### src/rtl/memory_stage_hs.sv
// Memory stage with a valid/ready data-memory port. It holds one instruction,
// issues at most one aligned load or store for it, and returns the load or ALU result.
package memory_stage_hs_pkg;
  typedef struct packed {
    logic [2:0] funct3;
    logic       dmem_r_v;
    logic       dmem_w_v;
    logic       jmp_v;
    logic       br_v;
  } rvga_cword;

  typedef enum logic [1:0] {IDLE, REQ, WAIT, DONE} mem_state_e;
endpackage

// Handshake: the request transfers on a rising edge where dmem_req_v_o and
// dmem_req_ready_i are both 1. Once it is raised, dmem_req_v_o and its address,
// data and mask stay unchanged until that edge. A response is taken only in WAIT.
module memory_stage_hs
  import memory_stage_hs_pkg::*;
#(
  parameter int width_p = 32
) (
  input  logic                   clk_i,
  input  logic                   rst_i,
  input  logic                   v_i,
  input  logic                   stall_v_i,
  input  rvga_cword              cword_i,
  input  logic [width_p-1:0]     alu_result_i,
  input  logic                   bru_result_i,
  input  logic [width_p-1:0]     st_data_i,
  output logic                   dmem_req_v_o,
  input  logic                   dmem_req_ready_i,
  output logic                   dmem_we_o,
  output logic [width_p-1:0]     dmem_addr_o,
  output logic [width_p-1:0]     dmem_data_o,
  output logic [width_p/8-1:0]   dmem_wmask_o,
  input  logic                   dmem_resp_v_i,
  input  logic [width_p-1:0]     dmem_data_i,
  output logic                   mem_busy_o,
  output logic                   misalign_o,
  output logic                   result_v_o,
  output logic [width_p-1:0]     alu_or_ld_result_o,
  output logic                   btaken_o,
  output logic                   br_v_o,
  output mem_state_e             state_o
);
  localparam int bytes_lp  = width_p / 8;
  localparam int offset_lp = $clog2(bytes_lp);

  mem_state_e            state, state_n;
  logic                  v_r;
  rvga_cword             cword_r;
  logic [width_p-1:0]    alu_r;
  logic                  bru_r;
  logic [width_p-1:0]    st_r;
  logic [width_p-1:0]    ld_r;

  logic                  cap;
  logic                  go_req;
  logic                  is_mem_r;
  logic                  is_store_r;
  logic                  is_load_r;
  logic                  access_ok_r;
  logic                  req_act;
  logic [offset_lp-1:0]  off_r;
  logic [bytes_lp-1:0]   size_run;
  logic [width_p-1:0]    st_shift;

  // Illegal funct3 for this width is reported the same way as a misaligned access.
  function automatic logic access_ok(logic is_st, logic [2:0] f3, logic [offset_lp-1:0] off);
    logic legal;
    logic bad;
    bad = 1'b0;
    for (int i = 0; i < offset_lp; i++)
      if (i < int'(f3[1:0])) bad = bad | off[i];
    if (is_st) begin
      legal = ~f3[2] & ((f3[1:0] != 2'b11) | (width_p == 64));
    end else begin
      case (f3)
        3'b000, 3'b001, 3'b010, 3'b100, 3'b101: legal = 1'b1;
        3'b011, 3'b110:                         legal = (width_p == 64);
        default:                                legal = 1'b0;
      endcase
    end
    return legal & ~bad;
  endfunction

  function automatic logic [width_p-1:0] load_ext(logic [width_p-1:0] word, logic [2:0] f3,
                                                  logic [offset_lp-1:0] off);
    logic [width_p-1:0] sh;
    sh = word >> {off, 3'b000};
    case (f3)
      3'b000:  return width_p'($signed(sh[7:0]));
      3'b001:  return width_p'($signed(sh[15:0]));
      3'b010:  return width_p'($signed(sh[31:0]));
      3'b100:  return width_p'(sh[7:0]);
      3'b101:  return width_p'(sh[15:0]);
      3'b110:  return width_p'(sh[31:0]);
      default: return sh;
    endcase
  endfunction

  assign mem_busy_o = (state == REQ) | (state == WAIT);
  assign cap        = ~stall_v_i & ~mem_busy_o;
  assign go_req     = v_i & (cword_i.dmem_r_v | cword_i.dmem_w_v)
                    & access_ok(cword_i.dmem_w_v, cword_i.funct3, alu_result_i[offset_lp-1:0]);

  assign off_r       = alu_r[offset_lp-1:0];
  assign is_mem_r    = cword_r.dmem_r_v | cword_r.dmem_w_v;
  assign is_store_r  = cword_r.dmem_w_v;
  assign is_load_r   = cword_r.dmem_r_v & ~cword_r.dmem_w_v;
  assign access_ok_r = access_ok(is_store_r, cword_r.funct3, off_r);

  always_comb begin
    state_n = state;
    case (state)
      IDLE, DONE: if (cap) state_n = go_req ? REQ : IDLE;
      REQ:        if (dmem_req_ready_i) state_n = WAIT;
      WAIT:       if (dmem_resp_v_i) state_n = DONE;
      default:    state_n = IDLE;
    endcase
  end

  always_ff @(posedge clk_i) begin
    if (rst_i) begin
      state   <= IDLE;
      v_r     <= 1'b0;
      cword_r <= '0;
      alu_r   <= '0;
      bru_r   <= 1'b0;
      st_r    <= '0;
      ld_r    <= '0;
    end else begin
      state <= state_n;
      if (cap) begin
        v_r     <= v_i;
        cword_r <= cword_i;
        alu_r   <= alu_result_i;
        bru_r   <= bru_result_i;
        st_r    <= st_data_i;
      end
      if ((state == WAIT) && dmem_resp_v_i && is_load_r)
        ld_r <= load_ext(dmem_data_i, cword_r.funct3, off_r);
    end
  end

  // Byte-enable run of access size, later shifted into the addressed lanes.
  always_comb begin
    int run_len;
    size_run = '0;
    run_len  = 1 << cword_r.funct3[1:0];
    for (int i = 0; i < bytes_lp; i++)
      size_run[i] = (i < run_len);
  end

  assign st_shift = st_r << {off_r, 3'b000};
  assign req_act  = (state == REQ);

  assign dmem_req_v_o = req_act;
  assign dmem_we_o    = req_act & is_store_r;
  assign dmem_addr_o  = req_act ? {alu_r[width_p-1:offset_lp], {offset_lp{1'b0}}} : '0;
  assign dmem_data_o  = (req_act & is_store_r) ? st_shift : '0;
  assign dmem_wmask_o = (req_act & is_store_r) ? (size_run << off_r) : '0;

  assign misalign_o         = v_r & is_mem_r & ~access_ok_r;
  assign result_v_o         = v_r & (((state == IDLE) & ~is_mem_r) | (state == DONE));
  assign alu_or_ld_result_o = ((state == DONE) & is_load_r) ? ld_r : alu_r;
  assign btaken_o           = v_r & (cword_r.jmp_v | (cword_r.br_v & bru_r));
  assign br_v_o             = v_r & (cword_r.jmp_v | cword_r.br_v);
  assign state_o            = state;
endmodule

### config.mk
export PLATFORM = asap7
export DESIGN_NAME = memory_stage_hs
export DESIGN_NICKNAME = d
export VERILOG_FILES = /design/src/rtl/memory_stage_hs.sv
export SDC_FILE = /design/constraint.sdc
export NUM_CORES = 1
export LEC_CHECK = 0
export ABC_CLOCK_PERIOD_IN_PS = 330
export BUFFER_PORTS_ARGS = -buffer_cell BUFx2_ASAP7_75t_R
export CAP_MARGIN = 20
export CORE_MARGIN = 1
export CORE_UTILIZATION = 54
export CORNER = TC
export CTS_CLUSTER_DIAMETER = 10
export DETAILED_ROUTE_END_ITERATION = 6
export PLACE_DENSITY = 0.83
export SLEW_MARGIN = 20
export SYNTH_ARGS = -nofsm -noshare
export SYNTH_HDL_FRONTEND = slang
export SYNTH_SLANG_ARGS = --single-unit
### constraint.sdc
# times in ps, capacitances in fF
create_clock -name clk_i -period 330 [get_ports clk_i]
set_input_delay 66 -clock clk_i [delete_from_list [all_inputs] [get_ports clk_i]]
set_output_delay 66 -clock clk_i [all_outputs]
set_load 1 [all_outputs]
==> results of run 1 <==
==> logic make-up (layout without fill, tap and decap cells) <==
group / count (synthesis) / after routing / share of synthesized area
AND/OR/NAND/NOR: 255 / 257 / 0.240
other: 1 / 2 / 0.000466
flip-flops: 107 / 107 / 0.332
XOR/XNOR: 1 / 1 / 0.00171
buffers and inverters: 115 / 320 / 0.0890
AO/OA/AOI/OAI: 259 / 260 / 0.336
==> what timing repair did <==
action | in CTS | in global routing
pin swaps | 2 | 3
endpoints found under the setup margin | 101 | 129
gates cloned | 6 | 9
resized for setup | 69 | 107
setup buffers | 12 | 9
==> cell type report <==
cell class / count / share of cell area
multi-input combinational: 518 / 0.478
sequential: 107 / 0.260
timing repair buffer: 267 / 0.206
tap: 96 / 0.0233
inverter: 38 / 0.0151
clock buffer: 12 / 0.0139
clock inverter: 3 / 0.00266
tie: 2 / 0.000727
==> power by group through the flow <==
stage	Clock (W)	Sequential, W	Combinational, W
4_1_cts	0.000241	0.000464	0.000319
3_5_place_dp	0	0.000480	0.000298
6_report	0.000240	0.000469	0.000353
2_1_floorplan	0	0.000473	0.000252
5_1_grt	0.000252	0.000471	0.000366
3_3_place_gp	0	0.000480	0.000296
==> sequential cells by signal (all words and copies together), names as in the netlist <==
register    flops
alu_r          32
is_store_r      1
state_o         2
bru_r           1
v_r             1
st_r           32
cword_r         6
ld_r           32
==> worst max-delay path, stage by stage (launching register included) <==
cell,delay (ps)
DFFHQNx2,83
NOR2x1,24
AND3x4,41
BUFx6f,25
AND2x2,22
AOI21x1,9
BUFx3,22
==> final timing paths <==
kind / cells after the start / slack [ps] / to / startpoint
setup / recovery: 6 / -34 / alu_or_ld_result_o[22] / state_o[0]
hold / removal: 2 / 23 / st_r[3] / st_data_i[3]
setup reg to reg: 8 / -34 / st_r[8] / state_o[1]
hold reg to reg: 1 / 56 / ld_r[3] / ld_r[3]
==> metal layers <==
layer,vias up,GRT usage,wire (µm)
M4,140,0.0536,348
M5,2,0.0492,135
M6,0,0,0
M2,4083,0.259,824
M3,602,0.220,1140
M1,2987,-,-
M7,-,0,0
==> synth_stat cells, types with 9 or more instances <==
cell type	instances
OA21x2	24
AOI21x1	48
NOR2x1	55
OA211x2	110
NAND2x1	114
DFFHQNx1	107
BUFx2	59
AND2x2	56
BUFx6f	9
AO21x1	35
AND3x1	14
INVx1	36
AOI221x1	24
==> metrics by stage <==
step                instances  total power [W]  hold WS (ps)  setup TNS, ps
CTS                      1025          0.00102          22.2          -1257
floorplan                 739         0.000724          55.6              0
detailed placement        992         0.000778          57.7              0
global route             1043          0.00109          18.0          -3620
finish                   1043          0.00106          23.1          -2746
global placement          992         0.000775          57.4              0
==> flow_metrics.py, run 1 <==
metrics = {
    "setup_path": {
        "crit_type": "flop to primary output",
        "start_kind": "flop",
        "crit_arrival_ps": 299,
        "crit_required_ps": 264,
        "end_kind": "primary output",
        "critPathMaxFanout": 8,
    },
    "status": {
        "failed_checks": "negative setup slack",
        "outcome": "finished, violations left",
    },
    "finish": {
        "multi_input_area_um2": 57.6,
        "fillers": 794,
        "final_cell_mix": "BUFx2, OA211x2, NAND2x1, DFFHQNx1, BUFx3",
        "fin_util": 0.708,
        "final_common_cell": "BUFx2",
        "syn2layout_area_growth_pct": 28.2,
        "n_antenna_cell": 0,
        "register_area_um2": 31.2,
        "postLayoutCellArea_um2": 120,
        "drive_above_1_share": 0.553,
        "final_nets": 1053,
    },
    "floorplanning": {
        "pin_count": 219,
        "die_area_um2": 231,
        "start_util": 0.552,
        "fp.dieW_um": 15.2,
        "coreArea_um2": 170,
        "fp-row-count": 48,
        "die_h_um": 15.2,
    },
    "timing": {
        "setup_violations": 132,
        "period_share": 1.10,
        "finalCriticalPeriod_ps": 364,
        "skew_ps": 4.57,
        "drv_slew": 0,
        "hold_viol_final": 0,
        "postLayoutSetupSlackWorst_ps": -34.5,
        "max_freq_mhz": 2740,
        "tightestPinTransition_ps": 169,
        "rsz0062_at_grt": "yes",
        "slew-limit-headroom": 0.472,
    },
    "grt": {
        "grt_overflow": 0,
        "grt_first_pass_wirelength_um": 3480,
        "grt_pass1_vias": 7003,
        "grt_usage": 0.118,
        "grt_max_degree": 89,
    },
    "logic_synthesis": {
        "synth_cell_types": 32,
        "yosys_warnings": 1,
        "synth_top_area_frac": 0.332,
        "synth-async-reset-ratio": 0,
        "avgSynthCellArea_um2": 0.127,
        "synthTopCellsByArea": "DFFHQNx1, OA211x2, NAND2x1, AOI21x1, AND2x2",
        "synth-seq-cells": 107,
        "yosysTopAreaCell": "DFFHQNx1",
        "synthCells": 738,
        "seq_area_frac_synth": 0.332,
        "synth_ff_type": "DFFHQNx1",
        "syn_area_um2": 93.9,
    },
    "drt": {
        "vias": 7814,
        "wire_per_inst_um": 2.35,
        "vias_per_cell": 7.49,
        "drt_wl_total_um": 2450,
        "route.detailed.drc": 0,
        "postRouteAntennaNets": 0,
        "dr.first_iter.drc_count": 183,
        "drtPass1Iterations": 4,
    },
    "power_and_ir_drop": {
        "ir_drop_mv": 3.33,
        "clkPwrFrac": 0.226,
        "switching_share": 0.325,
        "p_switching_w": 0.000346,
        "p_per_area_nw_per_um2": 8820,
        "combPwrFrac": 0.332,
        "p_leak_nw": 120,
        "p_int_w": 0.000716,
        "pwr-share-seq": 0.442,
    },
    "clock_tree": {
        "cts_made_buffers": 9,
        "htree_levels": 3,
        "cts_hold_buf": 0,
        "cts_root_buffer": "BUFx4",
        "cts.sinks": 107,
        "insertion_delay_ps": 68,
        "cts_tree": "done",
        "clk_pin_slew_ps": 33,
        "clock_path_buffers": 2,
    },
    "placement": {
        "placed_cell_area_um2": 108,
        "pre_cts_slack_ps": 21.3,
        "dpl.hpwl_um": 1640,
        "io_buffers": 216,
        "gp_congestion": 0.590,
    },
    "hold_path": {
        "min_path_type": "input pin to flop",
    },
    "run": {
        "maxCapViolCount": 0,
    },
}
Power figures use the tool's default switching activity.
==> run 2, diff against run 1 <==
--- a/config.mk
+++ b/config.mk
@@ -13,7 +13,7 @@
 export CORNER = TC
 export CTS_CLUSTER_DIAMETER = 10
 export DETAILED_ROUTE_END_ITERATION = 6
-export PLACE_DENSITY = 0.83
+export PLACE_DENSITY = 0.93
 export SLEW_MARGIN = 20
 export SYNTH_ARGS = -nofsm -noshare
 export SYNTH_HDL_FRONTEND = slang
==> flow_metrics.py, run 2 (synthesis gave the netlist of run 1 again) <==
metrics = {
    "hold_path": {
        "hp-start": "st_data_i[26]",
        "holdPathEnd": "st_r[26]",
        "min_path_type": "input pin to flop",
        "hold_depth": 2,
    },
    "finish": {
        "final_common_cell": "BUFx2",
        "syn2layout_area_growth_pct": 30.9,
        "n_antenna_cell": 0,
        "postLayoutCellArea_um2": 123,
        "final_cell_mix": "BUFx2, OA211x2, NAND2x1, DFFHQNx1, BUFx3",
        "fin_cells": 1052,
        "final_nets": 1061,
        "fin_util": 0.722,
        "drive_above_1_share": 0.568,
        "top_regs": "alu_r (32), ld_r (32), st_r (32)",
    },
    "grt": {
        "grt_overflow": 0,
        "grt_pass1_vias": 7358,
        "grt_max_degree": 86,
        "grt_usage": 0.127,
        "grt_first_pass_wirelength_um": 3730,
    },
    "setup_path": {
        "crit_arrival_ps": 293,
        "crit_required_ps": 264,
        "end_kind": "primary output",
        "r2r-start": "state_o[0]",
        "critPathMaxFanout": 8,
        "reg2reg_to": "alu_r[4]",
        "r2r_slack_ps": 3,
        "start_kind": "flop",
        "setup.worst_path.start": "alu_r[1]",
        "crit_type": "flop to primary output",
        "worst_r2r_path_depth": 7,
    },
    "power_and_ir_drop": {
        "p_leak_nw": 126,
        "clkPwrFrac": 0.235,
        "power_w": 0.00110,
        "switching_share": 0.323,
        "pwr-share-seq": 0.429,
        "combPwrFrac": 0.336,
        "ir_drop_mv": 3.05,
        "p_int_w": 0.000742,
        "p_switching_w": 0.000354,
        "p_per_area_nw_per_um2": 8920,
    },
    "timing": {
        "period_share": 1.09,
        "postLayoutSetupSlackWorst_ps": -29.2,
        "setup_tns_ps": -1829,
        "drv_slew": 0,
        "skew_ps": 5.07,
        "max_freq_mhz": 2780,
        "hold_viol_final": 0,
        "tightestPinTransition_ps": 151,
        "slew-limit-headroom": 0.529,
        "finalCriticalPeriod_ps": 359,
        "setup_violations": 99,
        "rsz0062_at_grt": "yes",
    },
    "drt": {
        "postRouteAntennaNets": 0,
        "wire_per_inst_um": 2.44,
        "route.detailed.drc": 0,
        "drtPass1Iterations": 6,
        "dr.first_iter.drc_count": 170,
        "vias": 8077,
        "vias_per_cell": 7.68,
        "drt_wl_total_um": 2570,
    },
    "floorplanning": {
        "fp-row-count": 48,
        "pin_count": 219,
        "start_util": 0.552,
        "coreArea_um2": 170,
        "die_h_um": 15.2,
        "die_area_um2": 231,
        "fp.dieW_um": 15.2,
    },
    "clock_tree": {
        "htree_levels": 3,
        "clock_path_buffers": 2,
        "cts_tree": "done",
        "insertion_delay_ps": 68,
        "cts.sinks": 107,
        "cts_hold_buf": 0,
        "cts_made_buffers": 9,
        "cts_root_buffer": "BUFx4",
        "clk_pin_slew_ps": 34,
    },
    "placement": {
        "dpl.hpwl_um": 1700,
        "io_buffers": 216,
        "placed_cell_area_um2": 108,
        "dpl.cell_count": 995,
        "gp_congestion": 0.575,
    },
    "status": {
        "failed_checks": "negative setup slack",
        "outcome": "finished, violations left",
    },
    "run": {
        "maxCapViolCount": 0,
    },
}
[run 2: area by class of cell]
class | count | area, µm²
Tie cell | 2 | 0.0875
Multi-Input combinational cell | 517 | 57.8
Clock buffer | 13 | 1.98
Tap cell | 96 | 2.80
Sequential cell | 107 | 31.3
Timing Repair Buffer | 276 | 26.8
Fill cell | 716 | 47.2
Clock inverter | 3 | 0.277
Inverter | 38 | 1.88
[run 2: critical path, stage by stage, from the launching register on]
cell      delay, ps
DFFHQNx2         67
BUFx6f           26
BUFx12f          21
NAND2x1          10
OA211x2          35
AO21x1           24
AND2x2           20
BUFx2            19
[run 2: metal layers]
layer / vias up / share of wire / wire [µm] / GRT usage
M7: - / 0 / 0 / 0
M6: 0 / 0 / 0 / 0
M5: 0 / 0.062 / 158 / 0.0560
M4: 157 / 0.14 / 348 / 0.0416
M3: 710 / 0.49 / 1250 / 0.248
M2: 4209 / 0.32 / 814 / 0.276
M1: 3001 / - / - / -
[run 2: worst max-delay path by stage]
stage / to / slack [ps] / cells past startpoint
4_1_cts: alu_or_ld_result_o[3] / -26 / 6
3_3_place_gp: ld_r[27] / 33 / 5
5_1_grt: dmem_data_o[0] / -36 / 6
6_report: dmem_data_o[20] / -29 / 7
3_5_place_dp: ld_r[25] / 29 / 5
2_1_floorplan: dmem_wmask_o[1] / 43 / 5
[run 2: what timing repair did]
action | CTS | global route
pin swaps | 5 | 13
endpoints found under the setup margin | 101 | 141
cloned | 13 | 3
resized for setup | 114 | 100
setup buffers | 22 | 4
[run 2: power groups by stage]
| stage | logic (W) | registers (W) | clock network (W) |
|---|---|---|---|
| after floorplan | 0.000252 | 0.000473 | 0 |
| after global placement | 0.000295 | 0.000480 | 0 |
| after detailed placement | 0.000299 | 0.000480 | 0 |
| after CTS | 0.000343 | 0.000466 | 0.000256 |
| after global routing | 0.000382 | 0.000472 | 0.000268 |
| final | 0.000368 | 0.000470 | 0.000258 |
[run 2: through the flow]
step | hold WS (ps) | setup slack [ps]
2_1_floorplan | 55.6 | 42.7
4_1_cts | 22.7 | -25.8
3_3_place_gp | 57.7 | 32.9
5_1_grt | 17.9 | -35.5
3_5_place_dp | 57.1 | 29.0
6_report | 21.9 | -29.2
==> run 3, diff against run 2 <==
--- a/config.mk
+++ b/config.mk
@@ -5,6 +5,7 @@
 export SDC_FILE = /design/constraint.sdc
 export NUM_CORES = 1
 export LEC_CHECK = 0
+export ABC_AREA = 1
 export ABC_CLOCK_PERIOD_IN_PS = 330
 export BUFFER_PORTS_ARGS = -buffer_cell BUFx2_ASAP7_75t_R
 export CAP_MARGIN = 20
==> flow_metrics.py, run 3 <==
metrics = {
    "status": {
        "outcome": "finished, violations left",
        "failed_checks": "negative setup slack",
    },
    "finish": {
        "final_nets": 1178,
        "final_common_cell": "AOI21x1",
        "syn2layout_area_growth_pct": 29.7,
        "final_cell_mix": "AOI21x1, BUFx2, BUFx3, DFFHQNx1, AO21x1",
        "postLayoutCellArea_um2": 129,
        "top_regs": "alu_r (32), ld_r (32), st_r (32)",
        "fillers": 827,
        "n_antenna_cell": 0,
        "drive_above_1_share": 0.424,
    },
    "timing": {
        "max_freq_mhz": 2700,
        "postLayoutSetupSlackWorst_ps": -40.2,
        "fin_hold_ws_ps": 13.0,
        "skew_ps": 5.52,
        "drv_slew": 0,
        "setup_tns_ps": -2445,
        "finalCriticalPeriod_ps": 370,
        "hold_viol_final": 0,
        "rsz0062_at_grt": "yes",
        "period_share": 1.12,
        "setup_violations": 99,
        "slew-limit-headroom": 0.435,
        "tightestPinTransition_ps": 181,
    },
    "setup_path": {
        "crit_type": "flop to primary output",
        "critPathMaxFanout": 6,
        "crit_required_ps": 264,
        "slowest_stage": "DFFHQNx1",
        "critPathTopFamily": "buffers and inverters",
        "r2r_slack_ps": 8,
        "crit_arrival_ps": 304,
        "end_kind": "primary output",
        "start_kind": "flop",
        "crit_chain": "INVx1 -> AND4x2 -> BUFx6f -> BUFx12f -> NOR2x2 -> AO21x1 -> BUFx3",
        "path_buf_inv": 4,
        "critPathMaxStageDelay_ps": 60,
    },
    "hold_path": {
        "min_path_type": "input pin to flop",
    },
    "logic_synthesis": {
        "yosys.area_share.simple": 0.181,
        "synth-async-reset-ratio": 0,
        "yosysTopAreaCell": "DFFHQNx1",
        "synth_ff_type": "DFFHQNx1",
        "synth_xor_area_frac": 0.00322,
        "synthTopCellsByArea": "DFFHQNx1, AOI21x1, NOR2x1, OAI21x1, AO21x1",
        "seq_area_frac_synth": 0.313,
        "synth-seq-cells": 107,
        "synthCells": 833,
        "synthAdderAreaFrac": 0,
        "netlist_top_cells_count": "AOI21x1, DFFHQNx1, NOR2x1",
        "synth_compound_area_frac": 0.396,
        "syn_area_um2": 99.6,
        "synth_cell_types": 31,
        "avgSynthCellArea_um2": 0.120,
        "synth_comb_area_leader": "compound AO/OA/AOI/OAI gates",
        "yosys_warnings": 1,
        "yosysMostFrequentCell": "AOI21x1",
        "synth_top_area_frac": 0.313,
    },
    "placement": {
        "dpl.hpwl_um": 1850,
        "gp_congestion": 0.585,
        "pre_cts_slack_ps": 10.2,
        "placed_cell_area_um2": 116,
        "io_buffers": 216,
    },
    "drt": {
        "vias_per_cell": 7.27,
        "drt_wl_total_um": 2690,
        "postRouteAntennaNets": 0,
        "vias": 8510,
        "route.detailed.drc": 0,
        "dr.first_iter.drc_count": 149,
        "drtPass1Iterations": 4,
        "wire_per_inst_um": 2.30,
    },
    "clock_tree": {
        "cts.sinks": 107,
        "cts_made_buffers": 9,
        "clk_pin_slew_ps": 33,
        "insertion_delay_ps": 68,
        "cts_tree": "done",
        "clock_path_buffers": 2,
        "cts_root_buffer": "BUFx4",
        "htree_levels": 3,
    },
    "power_and_ir_drop": {
        "p_per_area_nw_per_um2": 10900,
        "p_leak_nw": 130,
        "ir_drop_mv": 4.29,
    },
    "floorplanning": {
        "pin_count": 219,
        "fp-row-count": 49,
        "coreArea_um2": 179,
        "start_util": 0.557,
        "fp.dieW_um": 15.6,
        "die_area_um2": 243,
        "die_h_um": 15.6,
    },
    "grt": {
        "grt_max_degree": 67,
        "grt_pass1_vias": 7827,
        "grt_overflow": 0,
        "grt_usage": 0.126,
        "grt_first_pass_wirelength_um": 3950,
    },
    "run": {
        "maxCapViolCount": 0,
    },
}
## run 3: cell types whose count changed after synthesis, moves of 41 or more
cell,delta
OA211x2,-108
AOI21x1,+96
NOR2x1,+41
INVx1,+44
AO21x1,+46
NAND2x1,-82
OAI21x1,+69
## run 3: worst min-delay path, stage by stage
cell and delay [ps]:
BUFx2 16, OAI21x1 11, AOI21x1 8
## run 3: path summary, 6_finish.rpt
path                                    from                      to  depth (start not counted)
worst max-delay path              cword_r[3]  alu_or_ld_result_o[17]                          7
worst min-delay path            st_data_i[3]                 st_r[3]                          3
worst max register to register      alu_r[0]                ld_r[31]                          8
worst min register to register       st_r[3]                 st_r[3]                          1
## run 3: routing by layer
metal | wire length [µm] | track usage | vias to the layer above
M1 | - | - | 3226
M5 | 151 | 0.0468 | 0
M6 | 0 | 0 | 0
M3 | 1300 | 0.246 | 647
M7 | 0 | 0 | -
M2 | 898 | 0.280 | 4503
M4 | 344 | 0.0439 | 134
## run 3: cell families after synthesis
logic type	Yosys count
AO/OA/AOI/OAI	360
AND/OR/NAND/NOR	201
buffers and inverters	162
flip-flops	107
XOR/XNOR	2
other	1
## run 3: final cells by class
cell class                      instances  area [µm²]  share of cell area
Clock inverter                          2       0.175             0.00135
Tie cell                                2      0.0875            0.000677
Tap cell                               98        2.86              0.0221
Timing Repair inverter                  1      0.0875            0.000677
Multi-Input combinational cell        564        60.6               0.469
Sequential cell                       107        31.2               0.242
Inverter                               86        4.08              0.0316
Timing Repair Buffer                  297        28.3               0.219
Clock buffer                           14        1.74              0.0134
## run 3: what timing repair did
action                     in CTS  in global routing
hold buffers                    0                  0
gates cloned                    8                  6
resized for setup             136                 54
pin swaps                      17                 10
setup buffers                  19                 14
setup endpoints to repair     101                142
## run 3: through the flow
stage          total power, W  instances   util
2_1_floorplan        0.000983        834      -
3_3_place_gp          0.00108       1109  0.650
3_5_place_dp          0.00108       1109  0.650
4_1_cts               0.00137       1152  0.702
5_1_grt               0.00145       1171  0.723
6_report              0.00141       1171  0.723
## run 3: power by group
| group | total (W) | internal [W] | switching, W |
|---|---|---|---|
| clock network | 0.000231 | 0.0000997 | 0.000131 |
| registers | 0.000541 | 0.000470 | 0.0000709 |
| logic | 0.000641 | 0.000302 | 0.000339 |
